Note: the PDK is modified. The flow below ran on ASAP7 with modified .lib files, in which the cells' delays, pin capacitances and power were randomly rescaled. The results are therefore not those of the original ASAP7. The other PDK files (.lef, .gds, wire RC) are unchanged.

===== config.mk =====
export PLATFORM = asap7
export DESIGN_NAME = seq_detector_param
export DESIGN_NICKNAME = d
export VERILOG_FILES = /design/src/rtl/seq_detector_param_pkg.sv /design/src/rtl/sat_counter.sv /design/src/rtl/seq_detector_param.sv
export SDC_FILE = /design/constraint.sdc
export NUM_CORES = 1
export LEC_CHECK = 0
export BC_NLDM_LIB_FILES = /design/modified/asap7sc7p5t_AO_RVT_FF_nldm_211120.lib /design/modified/asap7sc7p5t_INVBUF_RVT_FF_nldm_220122.lib /design/modified/asap7sc7p5t_OA_RVT_FF_nldm_211120.lib /design/modified/asap7sc7p5t_SIMPLE_RVT_FF_nldm_211120.lib /design/modified/asap7sc7p5t_SEQ_RVT_FF_nldm_220123.lib
export BUFFER_PORTS_ARGS = -buffer_cell BUFx2_ASAP7_75t_R
export CORE_MARGIN = 2
export CORE_UTILIZATION = 45
export CORNER = BC
export CTS_CLUSTER_DIAMETER = 50
export DETAILED_ROUTE_END_ITERATION = 7
export PLACE_DENSITY = 0.68
export SLEW_MARGIN = 20
export SYNTH_ARGS = -nofsm -noshare
export SYNTH_HDL_FRONTEND = slang
export SYNTH_SLANG_ARGS = --single-unit

===== constraint.sdc =====
# times in ps, capacitances in fF
create_clock -name clk -period 500 [get_ports clk]
set_input_delay 100 -clock clk [delete_from_list [all_inputs] [get_ports clk]]
set_output_delay 100 -clock clk [all_outputs]
set_load 2 [all_outputs]

===== src/rtl/seq_detector_param_pkg.sv =====
// Shared constants and helpers for the parametrised sequence detector.
// Keeps the legal pattern-length range and history-counter sizing in one place.
package seq_detector_param_pkg;

  localparam int unsigned WIDTH_MIN = 2;
  localparam int unsigned WIDTH_MAX = 16;

  function automatic int unsigned fill_bits(input int unsigned width);
    return (width <= 2) ? 1 : $clog2(width);
  endfunction

endpackage


===== src/rtl/sat_counter.sv =====
// Saturating up-counter with synchronous clear.
// Clear wins over increment; the count holds at all-ones.
module sat_counter #(
  parameter int unsigned W = 8
) (
  input  logic         clk,
  input  logic         rst_n,
  input  logic         clr,
  input  logic         inc,
  output logic [W-1:0] q
);

  logic [W-1:0] q_q;
  logic [W-1:0] q_d;

  always_comb begin
    q_d = q_q;
    if (clr) begin
      q_d = '0;
    end else if (inc && (q_q != {W{1'b1}})) begin
      q_d = q_q + W'(1);
    end
  end

  always_ff @(posedge clk or negedge rst_n) begin
    if (!rst_n) begin
      q_q <= '0;
    end else begin
      q_q <= q_d;
    end
  end

  assign q = q_q;

endmodule


===== src/rtl/seq_detector_param.sv =====
// Serial detector for a WIDTH-bit pattern with Mealy and Moore match outputs.
// Matching is gated until WIDTH-1 real bits of history have been collected.
module seq_detector_param
  import seq_detector_param_pkg::*;
#(
  parameter int unsigned         WIDTH   = 4,
  parameter logic [WIDTH-1:0]    PATTERN = 4'b1011,
  parameter int unsigned         COUNT_W = 8
) (
  input  logic               clk,
  input  logic               rst_n,
  input  logic               en,
  input  logic               x,
  input  logic               overlap,
  input  logic               cnt_clr,
  output logic               z_mealy,
  output logic               z_moore,
  output logic [COUNT_W-1:0] match_count
);

  localparam int unsigned FW = fill_bits(WIDTH);
  localparam logic [FW-1:0] FILL_MAX = FW'(WIDTH - 1);

  if ((WIDTH < WIDTH_MIN) || (WIDTH > WIDTH_MAX)) begin : g_bad_width
    $error("seq_detector_param: WIDTH must be in 2..16");
  end

  logic [WIDTH-2:0] hist_q;
  logic [WIDTH-2:0] hist_d;
  logic [FW-1:0]    fill_q;
  logic [FW-1:0]    fill_d;
  logic             z_moore_q;
  logic             z_moore_d;
  logic [WIDTH-1:0] window;
  logic             match;

  assign window = {hist_q, x};

  // State register
  always_ff @(posedge clk or negedge rst_n) begin
    if (!rst_n) begin
      hist_q    <= '0;
      fill_q    <= '0;
      z_moore_q <= 1'b0;
    end else begin
      hist_q    <= hist_d;
      fill_q    <= fill_d;
      z_moore_q <= z_moore_d;
    end
  end

  // Next-state
  always_comb begin
    hist_d    = hist_q;
    fill_d    = fill_q;
    z_moore_d = match;
    unique case (1'b1)
      !en: begin
        hist_d = hist_q;
        fill_d = fill_q;
      end
      match && !overlap: begin
        hist_d = '0;
        fill_d = '0;
      end
      default: begin
        hist_d = window[WIDTH-2:0];
        fill_d = (fill_q == FILL_MAX) ? fill_q : fill_q + FW'(1);
      end
    endcase
  end

  // Outputs
  always_comb begin
    match   = en && (fill_q == FILL_MAX) && (window == PATTERN);
    z_mealy = match;
    z_moore = z_moore_q;
  end

  sat_counter #(
    .W(COUNT_W)
  ) u_cnt (
    .clk  (clk),
    .rst_n(rst_n),
    .clr  (cnt_clr),
    .inc  (match),
    .q    (match_count)
  );

endmodule


===== asap7_excerpts/config.mk =====
# From asap7/config.mk (excerpt)
# The design's config.mk overrides what is set with ?=.
export DONT_USE_CELLS          = *x1p*_ASAP7* *xp*_ASAP7*
export DONT_USE_CELLS          += SDF* ICG*
export MIN_ROUTING_LAYER       ?= M2
export MIN_CLK_ROUTING_LAYER   ?= M4
export MAX_ROUTING_LAYER       ?= M7

===== asap7_excerpts/tech.lef =====
# From asap7/lef/asap7_tech_1x_201209.lef (excerpt)
LAYER M2
  TYPE ROUTING ;
  DIRECTION HORIZONTAL ;
  WIDTH 0.018 ;
  PITCH 0.045 0.036 ;
END M2
LAYER M3
  TYPE ROUTING ;
  DIRECTION VERTICAL ;
  PITCH 0.036 ;
  WIDTH 0.018 ;
END M3
LAYER M4
  TYPE ROUTING ;
  DIRECTION HORIZONTAL ;
  PITCH 0.048 ;
  WIDTH 0.024 ;
END M4
LAYER M5
  TYPE ROUTING ;
  DIRECTION VERTICAL ;
  PITCH 0.048 ;
  WIDTH 0.024 ;
END M5
LAYER M6
  TYPE ROUTING ;
  DIRECTION HORIZONTAL ;
  PITCH 0.064 ;
  WIDTH 0.032 ;
END M6
LAYER M7
  TYPE ROUTING ;
  DIRECTION VERTICAL ;
  PITCH 0.064 ;
  WIDTH 0.032 ;
  TYPE ROUTING ;
  DIRECTION VERTICAL ;
END M7
# From asap7/lef/asap7sc7p5t_28_R_1x_220121a.lef (excerpt)
SITE asap7sc7p5t
  CLASS CORE ;
  SIZE 0.054 BY 0.270 ;
END asap7sc7p5t

===== asap7_excerpts/setRC.tcl =====
# From asap7/setRC.tcl (excerpt)
# Resistance in kohm and capacitance in fF, per um of wire. Final timing uses extracted values instead.
set_layer_rc -layer M2 -resistance 4.62311E-02 -capacitance 1.84542E-01
set_layer_rc -layer M3 -resistance 3.63251E-02 -capacitance 1.53955E-01
set_layer_rc -layer M4 -resistance 2.03083E-02 -capacitance 1.89434E-01
set_layer_rc -layer M5 -resistance 1.93005E-02 -capacitance 1.71593E-01
set_layer_rc -layer M6 -resistance 1.18619E-02 -capacitance 1.76146E-01
set_layer_rc -layer M7 -resistance 1.25311E-02 -capacitance 1.47030E-01
set_wire_rc -signal -resistance 3.23151E-02 -capacitance 1.73323E-01
set_wire_rc -clock -resistance 5.13971E-02 -capacitance 1.44549E-01

===== asap7_excerpts/modified/cells.lib =====
/* modified .lib (not the original values) */
/* Excerpt of the modified library that the flow read. Cells: for some kinds of gate, the type with
   the most total area after synthesis. It also covers part of the worst setup path after layout.
   Some of that path's arcs have their delay table, with only the index points near the path's slews
   and loads. Further tables are examples, with their first few index points only. Units and nominal
   conditions, the same in each file, are given once. Other cells, attributes and tables are
   omitted. */
/* /design/modified/asap7sc7p5t_AO_RVT_FF_nldm_211120.lib (modified) */
library (asap7sc7p5t_AO_RVT_FF_nldm_211120) {
  delay_model : table_lookup;
  capacitive_load_unit (1,ff);
  leakage_power_unit : "1pW";
  time_unit : "1ps";
  voltage_unit : "1V";
  input_threshold_pct_fall : 50;
  input_threshold_pct_rise : 50;
  nom_voltage : 0.77;
  output_threshold_pct_fall : 50;
  output_threshold_pct_rise : 50;
  slew_lower_threshold_pct_fall : 10;
  slew_lower_threshold_pct_rise : 10;
  slew_upper_threshold_pct_fall : 90;
  slew_upper_threshold_pct_rise : 90;
  lu_table_template (delay_template_7x7_x1) {
    variable_1 : input_net_transition;
    variable_2 : total_output_net_capacitance;
  }
  cell (AOI21x1_ASAP7_75t_R) {
    area : 0.11664;
    leakage_power () {
      value : 116.341;
    }
    pin (Y) {
      direction : output;
      function : "(!A1 * !B) + (!A2 * !B)";
      timing () {
        related_pin : "A1";
        timing_sense : negative_unate;
        timing_type : combinational;
        cell_rise (delay_template_7x7_x1) {
          index_1 ("5, 10");
          index_2 ("0.36, 0.72");
          values ( \
            "8.23603, 9.66603", \
            "9.53352, 11.1232" \
          );
        }
      }
    }
    pin (A1) {
      direction : input;
      capacitance : 1.54974;
      rise_capacitance : 1.5291;
      fall_capacitance : 1.54974;
    }
    pin (A2) {
      direction : input;
      capacitance : 1.36221;
      rise_capacitance : 1.36105;
      fall_capacitance : 1.36221;
    }
    pin (B) {
      direction : input;
      capacitance : 1.55202;
      rise_capacitance : 1.55202;
      fall_capacitance : 1.54891;
    }
  }
}
/* /design/modified/asap7sc7p5t_INVBUF_RVT_FF_nldm_220122.lib (modified) */
library (asap7sc7p5t_INVBUF_RVT_FF_nldm_211120) {
  lu_table_template (delay_template_7x7_x1) {
    variable_1 : input_net_transition;
    variable_2 : total_output_net_capacitance;
  }
  power_lut_template (power_template_7x7_x1) {
    variable_1 : input_transition_time;
    variable_2 : total_output_net_capacitance;
  }
  cell (BUFx2_ASAP7_75t_R) {
    area : 0.0729;
    leakage_power () {
      value : 108.723;
    }
    pin (Y) {
      direction : output;
      function : "A";
      timing () {
        related_pin : "A";
        timing_sense : positive_unate;
        timing_type : combinational;
        cell_rise (delay_template_7x7_x1) {
          index_1 ("5, 10, 20");
          index_2 ("1.44, 2.88, 5.76, 11.52");
          values ( \
            "10.908, 12.8739, 16.3599, 22.9559", \
            "12.2188, 14.1796, 17.6677, 24.2625", \
            "14.5415, 16.4902, 19.9694, 26.5633" \
          );
        }
      }
    }
    pin (A) {
      direction : input;
      capacitance : 0.577042;
      rise_capacitance : 0.577042;
      fall_capacitance : 0.576706;
    }
  }
  cell (INVx1_ASAP7_75t_R) {
    area : 0.04374;
    leakage_power () {
      value : 30.9854;
    }
    pin (Y) {
      direction : output;
      function : "!A";
      internal_power () {
        related_pin : "A";
        rise_power (power_template_7x7_x1) {
          index_1 ("5, 10");
          index_2 ("0.72, 1.44");
          values ( \
            "0.160797, 0.165606", \
            "0.15482, 0.157715" \
          );
        }
      }
    }
    pin (A) {
      direction : input;
      capacitance : 0.615344;
      rise_capacitance : 0.61531;
      fall_capacitance : 0.615344;
    }
  }
  cell (INVx3_ASAP7_75t_R) {
    area : 0.0729;
    pin (Y) {
      direction : output;
      function : "!A";
      timing () {
        related_pin : "A";
        timing_sense : negative_unate;
        timing_type : combinational;
        cell_rise (delay_template_7x7_x1) {
          index_1 ("10, 20");
          index_2 ("1.44, 2.88, 5.76");
          values ( \
            "5.68954, 7.46123, 10.252", \
            "7.43944, 9.75484, 13.4156" \
          );
        }
      }
    }
    pin (A) {
      direction : input;
      capacitance : 1.7635;
      rise_capacitance : 1.7628;
      fall_capacitance : 1.7635;
    }
  }
  cell (INVx6_ASAP7_75t_R) {
    area : 0.11664;
    pin (Y) {
      direction : output;
      function : "!A";
      timing () {
        related_pin : "A";
        timing_sense : negative_unate;
        timing_type : combinational;
        cell_fall (delay_template_7x7_x1) {
          index_1 ("10, 20, 40, 80");
          index_2 ("5.76, 11.52");
          values ( \
            "6.76096, 9.38893", \
            "8.55463, 12.0367", \
            "10.7383, 15.4006", \
            "13.3487, 19.5601" \
          );
        }
      }
    }
    pin (A) {
      direction : input;
      capacitance : 3.47988;
      rise_capacitance : 3.47988;
      fall_capacitance : 3.47783;
    }
  }
}
/* /design/modified/asap7sc7p5t_OA_RVT_FF_nldm_211120.lib (modified) */
library (asap7sc7p5t_OA_RVT_FF_nldm_211120) {
  lu_table_template (delay_template_7x7_x1) {
    variable_1 : input_net_transition;
    variable_2 : total_output_net_capacitance;
  }
  cell (OA211x2_ASAP7_75t_R) {
    area : 0.11664;
    leakage_power () {
      value : 148.325;
    }
    pin (Y) {
      direction : output;
      function : "(A1 * B * C) + (A2 * B * C)";
      timing () {
        related_pin : "A1";
        timing_sense : positive_unate;
        timing_type : combinational;
        cell_rise (delay_template_7x7_x1) {
          index_1 ("5, 10");
          index_2 ("1.44, 2.88");
          values ( \
            "25.1667, 28.9166", \
            "27.0123, 30.6378" \
          );
        }
      }
    }
    pin (A1) {
      direction : input;
      capacitance : 0.719751;
      rise_capacitance : 0.71373;
      fall_capacitance : 0.719751;
    }
    pin (A2) {
      direction : input;
      capacitance : 0.758657;
      rise_capacitance : 0.758189;
      fall_capacitance : 0.758657;
    }
    pin (B) {
      direction : input;
      capacitance : 0.581233;
      rise_capacitance : 0.581233;
      fall_capacitance : 0.572287;
    }
    pin (C) {
      direction : input;
      capacitance : 0.594857;
      rise_capacitance : 0.594857;
      fall_capacitance : 0.584059;
    }
  }
}
/* /design/modified/asap7sc7p5t_SIMPLE_RVT_FF_nldm_211120.lib (modified) */
library (asap7sc7p5t_SIMPLE_RVT_FF_nldm_250407) {
  lu_table_template (delay_template_7x7) {
    variable_1 : input_net_transition;
    variable_2 : total_output_net_capacitance;
  }
  power_lut_template (power_template_7x7) {
    variable_1 : input_transition_time;
    variable_2 : total_output_net_capacitance;
  }
  cell (AND3x1_ASAP7_75t_R) {
    area : 0.08748;
    cell_leakage_power : 78.0236;
    leakage_power () {
      value : 78.0236;
    }
    pin (Y) {
      direction : output;
      function : "(A * B * C)";
      timing () {
        related_pin : "A";
        timing_sense : positive_unate;
        timing_type : combinational;
        cell_rise (delay_template_7x7) {
          index_1 ("5, 10");
          index_2 ("0.72, 1.44");
          values ( \
            "19.2413, 22.3685", \
            "20.7752, 23.885" \
          );
        }
      }
    }
    pin (A) {
      direction : input;
      capacitance : 0.783986;
      rise_capacitance : 0.782906;
      fall_capacitance : 0.783986;
    }
    pin (B) {
      direction : input;
      capacitance : 0.734936;
      rise_capacitance : 0.734936;
      fall_capacitance : 0.721531;
    }
    pin (C) {
      direction : input;
      capacitance : 0.7745;
      rise_capacitance : 0.7745;
      fall_capacitance : 0.760174;
    }
  }
  cell (NAND2x1_ASAP7_75t_R) {
    area : 0.08748;
    cell_leakage_power : 108.804;
    leakage_power () {
      value : 108.804;
    }
    pin (Y) {
      direction : output;
      function : "(!A) + (!B)";
      timing () {
        related_pin : "A";
        timing_sense : negative_unate;
        timing_type : combinational;
        cell_rise (delay_template_7x7) {
          index_1 ("5, 10");
          index_2 ("0.72, 1.44, 2.88");
          values ( \
            "11.4773, 14.4407, 20.201", \
            "13.9031, 16.8841, 22.6837" \
          );
        }
      }
    }
    pin (A) {
      direction : input;
      capacitance : 1.13293;
      rise_capacitance : 1.13293;
      fall_capacitance : 1.09758;
    }
    pin (B) {
      direction : input;
      capacitance : 1.13458;
      rise_capacitance : 1.13289;
      fall_capacitance : 1.13458;
    }
  }
  cell (NOR2x1_ASAP7_75t_R) {
    area : 0.08748;
    cell_leakage_power : 45.4142;
    leakage_power () {
      value : 45.4142;
    }
    pin (Y) {
      direction : output;
      function : "(!A * !B)";
      timing () {
        related_pin : "A";
        timing_sense : negative_unate;
        timing_type : combinational;
        cell_rise (delay_template_7x7) {
          index_1 ("5, 10, 20");
          index_2 ("0.72, 1.44, 2.88");
          values ( \
            "6.72714, 8.60009, 12.2633", \
            "7.93548, 9.86821, 13.5498", \
            "9.49221, 11.7966, 15.8874" \
          );
        }
      }
    }
    pin (A) {
      direction : input;
      capacitance : 1.08944;
      rise_capacitance : 1.05275;
      fall_capacitance : 1.08944;
    }
    pin (B) {
      direction : input;
      capacitance : 1.10419;
      rise_capacitance : 1.10419;
      fall_capacitance : 1.10223;
    }
  }
  cell (OR3x1_ASAP7_75t_R) {
    area : 0.08748;
    cell_leakage_power : 92.4645;
    leakage_power () {
      value : 92.4645;
    }
    pin (Y) {
      direction : output;
      function : "(A) + (B) + (C)";
      internal_power () {
        related_pin : "C";
        rise_power (power_template_7x7) {
          index_1 ("5, 10");
          index_2 ("0.72, 1.44");
          values ( \
            "0.360071, 0.371854", \
            "0.351107, 0.360477" \
          );
        }
      }
    }
    pin (A) {
      direction : input;
      capacitance : 0.594862;
      rise_capacitance : 0.594862;
      fall_capacitance : 0.593745;
    }
    pin (B) {
      direction : input;
      capacitance : 0.558;
      rise_capacitance : 0.547329;
      fall_capacitance : 0.558;
    }
    pin (C) {
      direction : input;
      capacitance : 0.588104;
      rise_capacitance : 0.576178;
      fall_capacitance : 0.588104;
    }
  }
  cell (OR3x2_ASAP7_75t_R) {
    area : 0.10206;
    pin (Y) {
      direction : output;
      function : "(A) + (B) + (C)";
      timing () {
        related_pin : "B";
        timing_sense : positive_unate;
        timing_type : combinational;
        cell_fall (delay_template_7x7) {
          index_1 ("5, 10, 20, 40");
          index_2 ("1.44, 2.88, 5.76");
          values ( \
            "33.7022, 37.8256, 44.4759", \
            "35.2006, 39.3181, 45.9759", \
            "38.3658, 42.4722, 49.1337", \
            "44.2416, 48.4276, 55.1681" \
          );
        }
      }
    }
    pin (A) {
      direction : input;
      capacitance : 0.59566;
      rise_capacitance : 0.59566;
      fall_capacitance : 0.594718;
    }
    pin (B) {
      direction : input;
      capacitance : 0.557952;
      rise_capacitance : 0.547176;
      fall_capacitance : 0.557952;
    }
    pin (C) {
      direction : input;
      capacitance : 0.585501;
      rise_capacitance : 0.573635;
      fall_capacitance : 0.585501;
    }
  }
  cell (TIEHIx1_ASAP7_75t_R) {
    area : 0.04374;
    cell_leakage_power : 1.11565;
    leakage_power () {
      value : 1.11565;
    }
    pin (H) {
      direction : output;
      function : "1";
    }
  }
  cell (XNOR2x2_ASAP7_75t_R) {
    area : 0.16038;
    cell_leakage_power : 152.821;
    leakage_power () {
      value : 152.821;
    }
    pin (Y) {
      direction : output;
      function : "(A * B) + (!A * !B)";
      timing () {
        related_pin : "A";
        timing_sense : non_unate;
        timing_type : combinational;
        cell_rise (delay_template_7x7) {
          index_1 ("5, 10");
          index_2 ("1.44, 2.88, 5.76");
          values ( \
            "20.9427, 23.2327, 27.3442", \
            "22.1096, 24.4051, 28.5125" \
          );
        }
      }
    }
    pin (A) {
      direction : input;
      capacitance : 1.14717;
      rise_capacitance : 1.14038;
      fall_capacitance : 1.14717;
    }
    pin (B) {
      direction : input;
      capacitance : 1.0752;
      rise_capacitance : 1.0752;
      fall_capacitance : 0.97331;
    }
  }
}
/* /design/modified/asap7sc7p5t_SEQ_RVT_FF_nldm_220123.lib (modified) */
library (asap7sc7p5t_SEQ_RVT_FF_nldm_220123) {
  lu_table_template (delay_template_7x7) {
    variable_1 : input_net_transition;
    variable_2 : total_output_net_capacitance;
  }
  power_lut_template (passive_power_template_7x1) {
    variable_1 : input_transition_time;
  }
  cell (DFFASRHQNx1_ASAP7_75t_R) {
    area : 0.37908;
    leakage_power () {
      value : 236.432;
    }
    pin (QN) {
      direction : output;
      function : "IQN";
      timing () {
        related_pin : "CLK";
        timing_sense : non_unate;
        timing_type : rising_edge;
        cell_rise (delay_template_7x7) {
          index_1 ("5, 10");
          index_2 ("0.72, 1.44");
          values ( \
            "42.8549, 46.9519", \
            "44.6124, 48.7212" \
          );
        }
      }
    }
    pin (CLK) {
      direction : input;
      capacitance : 0.533341;
      rise_capacitance : 0.533341;
      fall_capacitance : 0.533135;
      internal_power () {
        when : "(!D * !RESETN * !SETN * !QN)";
        rise_power (passive_power_template_7x1) {
          index_1 ("5, 10, 20");
          values ( \
            "0.444885, 0.438448, 0.432213" \
          );
        }
      }
    }
    pin (D) {
      direction : input;
      capacitance : 0.660835;
      rise_capacitance : 0.660835;
      fall_capacitance : 0.657742;
    }
    pin (RESETN) {
      direction : input;
      capacitance : 0.851084;
      rise_capacitance : 0.851084;
      fall_capacitance : 0.848321;
    }
    pin (SETN) {
      direction : input;
      capacitance : 1.23433;
      rise_capacitance : 1.23184;
      fall_capacitance : 1.23433;
    }
    ff (IQN,IQNN) {
      clear : "!SETN";
      clocked_on : "CLK";
      next_state : "!D";
      preset : "!RESETN";
    }
  }
}

The following results are with the modified .lib, not the original.
After elaboration in Yosys (flattened, before gate mapping). Index checks and enable logic that the tools add are counted.

Input bits: 6. Bits in registers: 14. Output and inout bits: 10.

Muxes and demuxes: 5. Add/subtract/negate cells: 2. Reduce and logical (&&, ||, !) cells: 8. Eq/ne operators: 4.

Operators by type and width (number): $mux 8 (2); $add 8x1->8 const B (1); $ne 8x8->1 const B (1); $pmux 3 s2 (1); $eq 4x4->1 const B (1); $logic_and 1x1->1 (4); $pmux 2 s2 (1); $add 2x1->2 const B (1); $eq 2x2->1 const B (1); $logic_not 1->1 (2); $mux 2 (1); $ne 2x2->1 const B (1); $reduce_and 2->1 (1); $reduce_bool 2->1 (1).

Longest topological paths before layout.
Depth after elaboration: 6. Gate-level depth with buffers: 6. Mapped depth without buffers: 6.

By module. A second synthesis with hierarchy kept.

Cell total of the unflattened synthesis: 76. Area, all modules: 11.037 um2.

Modules (own cells, without submodules): sat_counter (instances 1, area an instance 6.663 um2, cells each 48); seq_detector_param (instances 1, area an instance 4.374 um2, cells each 28).

Least setup slack after synthesis. Ideal clock, no wire load.

Path kind: input port to output port. Start point: in x. End point: out z_mealy. Stages: 4. Data arrival time: 199.0 ps. Setup slack: 201.0 ps. Cells stage by stage: INVx1 OR4x2 OR2x2 INVx3.

Longest elaborated chain between the ends: 2.

RTL lines: start: declaration (RTL line seq_detector_param.sv:13) `input logic x,`; $eq 4x4->1 (RTL line seq_detector_param.sv:75) `match = en && (fill_q == FILL_MAX) && (window == PATTERN);`; $logic_and 1x1->1 (RTL line seq_detector_param.sv:75); end: declaration (RTL line seq_detector_param.sv:16) `output logic z_mealy,`.

Every way passes these cells.

Worst setup path after layout.
Start point: in en. End point: out z_mealy.

Longest elaborated chain between the ends: 2.

RTL lines: start: declaration (RTL line seq_detector_param.sv:12) `input logic en,`; $logic_and 1x1->1 (2 in a row) (RTL line seq_detector_param.sv:75).

Every way passes these cells.

The excerpt's cells in the synthesized netlist.
Cells by type: DFFASRHQNx1 (number 14, area of all instances 5.307 um2); INVx1 (number 13, area of all instances 0.569 um2); OR3x1 (number 6, area of all instances 0.525 um2); OA211x2 (number 4, area of all instances 0.467 um2); NAND2x1 (number 3, area of all instances 0.262 um2); NOR2x1 (number 3, area of all instances 0.262 um2); AOI21x1 (number 2, area of all instances 0.233 um2); AND3x1 (number 2, area of all instances 0.175 um2); XNOR2x2 (number 1, area of all instances 0.160 um2); INVx6 (number 1, area of all instances 0.117 um2); OR3x2 (number 1, area of all instances 0.102 um2); BUFx2 (number 1, area of all instances 0.073 um2); INVx3 (number 1, area of all instances 0.073 um2); TIEHIx1 (number 1, area of all instances 0.044 um2); types not in the excerpt (11) (number 19, area of all instances 2.143 um2); total (number 72, area of all instances 10.512 um2).

Slew, load and delay along the final worst setup path. With extracted wires. A load is pins plus wire; the timer also models wire resistance, so a delay can differ from the table's value at that load.

Path kind: input port to output port. Arrival at the input port: 100.0 ps.

Arc by arc: BUFx2 (pins A->Y, transitions rise->rise, wire delay to the input 0.1 ps, input transition 0.2 ps, output load 7.56 fF, cell delay 16.6 ps, output arrival 116.7 ps); INVx6 (pins A->Y, transitions rise->fall, wire delay to the input 1.2 ps, input transition 22.9 ps, output load 6.42 fF, cell delay 9.2 ps, output arrival 127.0 ps); OR3x2 (pins B->Y, transitions fall->fall, wire delay to the input 0.3 ps, input transition 11.6 ps, output load 3.88 fF, cell delay 42.0 ps, output arrival 169.3 ps); OR2x2 (pins B->Y, transitions fall->fall, wire delay to the input 0.4 ps, input transition 24.5 ps, output load 3.15 fF, cell delay 34.6 ps, output arrival 204.3 ps); INVx3 (pins A->Y, transitions fall->rise, wire delay to the input 0.3 ps, input transition 18.0 ps, output load 2.86 fF, cell delay 9.2 ps, output arrival 213.8 ps); BUFx2 (pins A->Y, transitions rise->rise, wire delay to the input 0.1 ps, input transition 11.0 ps, output load 2.19 fF, cell delay 13.4 ps, output arrival 227.3 ps).

Data arrival time: 227.5 ps. Data required time: 400.0 ps. Setup slack: 172.5 ps.

The following results are with the modified .lib, not the original.
==> impl_metrics.prom <==
# TYPE chip_impl_metric gauge
chip_impl_info{name="r2r-start",value="u_cnt.q[2]$_DFFE_PN0P_"} 1
chip_impl_metric{name="dp_hpwl",unit="um"} 159
chip_impl_metric{name="critical_path_required",unit="ps"} 400
chip_impl_metric{name="die_width",unit="um"} 8.83
chip_impl_info{name="timing.critical_path.to_type",value="output port"} 1
chip_impl_metric{name="clockBufferDepth",unit=""} 2
chip_impl_metric{name="wl_m2",unit="um"} 65
chip_impl_metric{name="m4_length",unit="um"} 17
chip_impl_metric{name="timing.critical_path.depth",unit=""} 6
chip_impl_metric{name="cts.hold.buffers_added",unit=""} 0
chip_impl_metric{name="clock_skew",unit="ps"} 1.62
chip_impl_metric{name="final_core_utilization",unit="%"} 61.6
chip_impl_metric{name="rows",unit=""} 17
chip_impl_info{name="critical_path.cell_chain",value="BUFx2 -> INVx6 -> OR3x2 -> OR2x2 -> INVx3 -> BUFx2"} 1
chip_impl_info{name="critical_path.most_common_cell",value="BUFx2_ASAP7_75t_R"} 1
chip_impl_info{name="critical-path-slowest-cell",value="OR3x2_ASAP7_75t_R"} 1
chip_impl_metric{name="post_detailed_route_drc_marker_count",unit=""} 0
chip_impl_metric{name="htree_levels",unit=""} 1
chip_impl_info{name="timing.critical_path.max_delay_family",value="simple AND/OR/NAND/NOR gates"} 1
chip_impl_metric{name="track_usage",unit="%"} 3.08
chip_impl_info{name="crit_end",value="z_mealy"} 1
chip_impl_metric{name="dr.first_iter.drc_count",unit=""} 28
chip_impl_metric{name="synth_largest_type_area_fraction",unit="%"} 50.5
chip_impl_info{name="unrepaired_setup_endpoints_after_global_routing",value="false"} 1
chip_impl_metric{name="cts.repair_timing.setup_buffer_count",unit=""} 0
chip_impl_metric{name="final-setup-viol-count",unit=""} 0
chip_impl_metric{name="drive_gt1_share",unit="%"} 34.0
chip_impl_metric{name="largest_net_degree_at_the_start_of_global_routing",unit=""} 15
chip_impl_metric{name="nets",unit=""} 110
chip_impl_metric{name="finalInstanceArea",unit="sq um"} 13.4
chip_impl_info{name="class_of_the_tightest_hold_or_removal_check",value="register to register"} 1
chip_impl_info{name="synthTopCellsByArea",value="DFFASRHQNx1_ASAP7_75t_R 50%, INVx1_ASAP7_75t_R 5.4%, OR3x1_ASAP7_75t_R 5.0%, OA211x2_ASAP7_75t_R 4.4%, OAI21x1_ASAP7_75t_R 4.4%"} 1
chip_impl_metric{name="finalCriticalPeriod",unit="ps"} 328
chip_impl_metric{name="power_leakage",unit="nW"} 7.48
chip_impl_metric{name="cts.clk_slew.worst_paths",unit="ps"} 16
chip_impl_metric{name="synth-seq-area-share",unit="%"} 50.5
chip_impl_metric{name="globalRouteOverflowTotal",unit=""} 0
chip_impl_metric{name="worstPathArrival",unit="ps"} 228
chip_impl_metric{name="power_per_cell_area",unit="nW/um^2"} 5790
chip_impl_metric{name="hold_viol",unit=""} 0
chip_impl_metric{name="clock.fmax",unit="GHz"} 3.05
chip_impl_info{name="outcome",value="complete, no violations"} 1
chip_impl_metric{name="antenna_violating_nets_left",unit=""} 0
chip_impl_info{name="timing_worst_setup_path_type",value="input pin to output port"} 1
chip_impl_metric{name="timing.final.ws_setup",unit="ps"} 172
chip_impl_metric{name="routed-via-count",unit=""} 751
chip_impl_metric{name="numCtsBuffers",unit=""} 3
chip_impl_metric{name="clock_sink_count",unit=""} 14
chip_impl_metric{name="worst_ir_drop_vdd",unit="mV"} 1.94
chip_impl_metric{name="gp_congestion",unit=""} 0.492
chip_impl_metric{name="reg2reg_depth",unit=""} 5
chip_impl_metric{name="routedWlPerCell",unit="um"} 1.36
chip_impl_metric{name="maximum_capacitance_violations",unit=""} 0
chip_impl_info{name="final_common_cell",value="BUFx2_ASAP7_75t_R"} 1
chip_impl_metric{name="synth_cells",unit=""} 72
chip_impl_info{name="worst_setup_path_start_kind",value="input pin"} 1
chip_impl_metric{name="place_worst_setup_slack",unit="ps"} 173
chip_impl_metric{name="relSlewSlack",unit="%"} 82.0
chip_impl_metric{name="synthesized_area_divided_by_synthesized_cell_count",unit="sq um"} 0.146
chip_impl_info{name="yosysTopAreaCell",value="DFFASRHQNx1_ASAP7_75t_R"} 1
chip_impl_metric{name="core_area",unit="sq um"} 21.8
chip_impl_metric{name="wl",unit="um"} 187
chip_impl_metric{name="chipHeight",unit="um"} 8.83
chip_impl_metric{name="grt_first_pass_wirelength",unit="um"} 309
chip_impl_metric{name="slew_violations",unit=""} 0
chip_impl_info{name="clk_root_buffer_cell",value="BUFx2_ASAP7_75t_R"} 1
chip_impl_metric{name="floorplan.die_area",unit="sq um"} 78.0
chip_impl_metric{name="cts_resized",unit=""} 0
chip_impl_metric{name="initial_core_util",unit="%"} 48.2
chip_impl_metric{name="worst-slew-pin-transition",unit="ps"} 57.6
chip_impl_metric{name="fill_cells",unit=""} 130
chip_impl_metric{name="port-buffer-count",unit=""} 15
chip_impl_info{name="timing.critical_path.from",value="en"} 1
chip_impl_metric{name="ys_seq_elements",unit=""} 14
chip_impl_info{name="final_cell_mix",value="18 x BUFx2_ASAP7_75t_R, 14 x DFFASRHQNx1_ASAP7_75t_R, 14 x TIEHIx1_ASAP7_75t_R"} 1
chip_impl_metric{name="yosys_warnings",unit=""} 1
chip_impl_metric{name="mappedNetlistArea",unit="sq um"} 10.5
chip_impl_metric{name="avgViaCountPerCell",unit=""} 5.48
chip_impl_info{name="worstReg2RegEnd",value="u_cnt.q[5]$_DFFE_PN0P_"} 1
chip_impl_metric{name="dpl_cell_area",unit="sq um"} 13.1
chip_impl_metric{name="synth_cell_types",unit=""} 25
chip_impl_metric{name="fin_tns_setup",unit="ps"} 0
chip_impl_metric{name="wl_m3",unit="um"} 90
chip_impl_metric{name="ff2ff_setup_slack",unit="ps"} 246
chip_impl_metric{name="timing.final.crit_share",unit="%"} 65.5
chip_impl_metric{name="insertion_delay",unit="ps"} 26
chip_impl_metric{name="number_of_search_and_repair_iterations_in_the_first_detailed_routing_pass",unit=""} 2
chip_impl_metric{name="pin_count",unit=""} 16
chip_impl_metric{name="critical_path_maximum_fanout",unit=""} 7
chip_impl_metric{name="flow.area_growth_from_synthesis",unit="%"} 27.7
chip_impl_metric{name="first_global_vias",unit=""} 712
chip_impl_info{name="tritoncts",value="built"} 1
chip_impl_metric{name="total_power",unit="mW"} 0.0777
chip_impl_metric{name="cp_num_buf_inv",unit=""} 4
chip_impl_metric{name="timing.critical_path.slowest_cell_delay",unit="ps"} 42
chip_impl_metric{name="num_antenna_cells",unit=""} 0
[metrics by stage]
stage | instances | hold WS, ps
2_1_floorplan | 85 | 46.7
5_1_grt | 137 | 49.9
3_3_place_gp | 133 | 48.6
3_5_place_dp | 133 | 48.8
4_1_cts | 137 | 48.9
6_report | 137 | 48.7
[synth_stat cells (all sizes together)]
master / n
OR4: 5
NOR3: 1
OR3: 7
NAND2: 3
TIEHI: 1
OAI21: 4
BUF: 1
OA211: 4
NOR2: 3
OA21: 2
INV: 15
AOI211: 1
AOI21: 2
OR2: 2
AO21: 1
AND2: 1
DFFASRHQN: 14
AND3: 2
AND5: 1
XNOR2: 1
OR5: 1
[report_power, final]
part	switching, mW	internal [mW]	total (mW)	leakage, nW
clock	0.0143	0.0131	0.0273	0.272
sequential	0.00161	0.0389	0.0405	1.86
combinational	0.00629	0.00352	0.00981	5.35
[worst min-delay path by stage]
stage | cells past startpoint | startpoint | endpoint | slack (ps)
floorplan | 1 | hist_q[1]$_DFFE_PN0P_ | hist_q[1]$_DFFE_PN0P_ | 47
global placement | 1 | hist_q[1]$_DFFE_PN0P_ | hist_q[1]$_DFFE_PN0P_ | 49
detailed placement | 1 | hist_q[1]$_DFFE_PN0P_ | hist_q[1]$_DFFE_PN0P_ | 49
CTS | 1 | hist_q[1]$_DFFE_PN0P_ | hist_q[1]$_DFFE_PN0P_ | 49
global route | 1 | hist_q[1]$_DFFE_PN0P_ | hist_q[1]$_DFFE_PN0P_ | 50
finish | 1 | hist_q[1]$_DFFE_PN0P_ | hist_q[1]$_DFFE_PN0P_ | 49
[cell type report]
type	instances	area (sq um)	area share, %
Tie cell	14	0.612	4.56
Sequential cell	14	5.31	39.5
Clock buffer	4	0.335	2.50
Timing Repair Buffer	15	1.09	8.14
Multi-Input combinational cell	41	4.33	32.2
Inverter	15	0.758	5.65
Tap cell	34	0.991	7.38
[per-layer routing]
metal  share of wire, %  global-route usage (%)
M2                   35                    6.01
M3                   48                    6.17
M5                  7.5                    1.33
M4                  9.1                    1.47
M7                    0                       0
M6                    0                       0
[cell families after synthesis]
logic type             after synthesis  synth area share [%]
flip-flops                          14                  50.5
XOR/XNOR                             1                  1.53
AND/OR/NAND/NOR                     26                  24.1
AO/OA/AOI/OAI                       14                  15.5
buffers and inverters               16                  7.91
other                                1                 0.416
[flip-flops by register name (all words and copies together), names as in the netlist]
name and cells:
u_cnt.q 8, hist_q 3, fill_q 2, z_moore 1
Note: power is estimated with default switching activity, not from simulation.
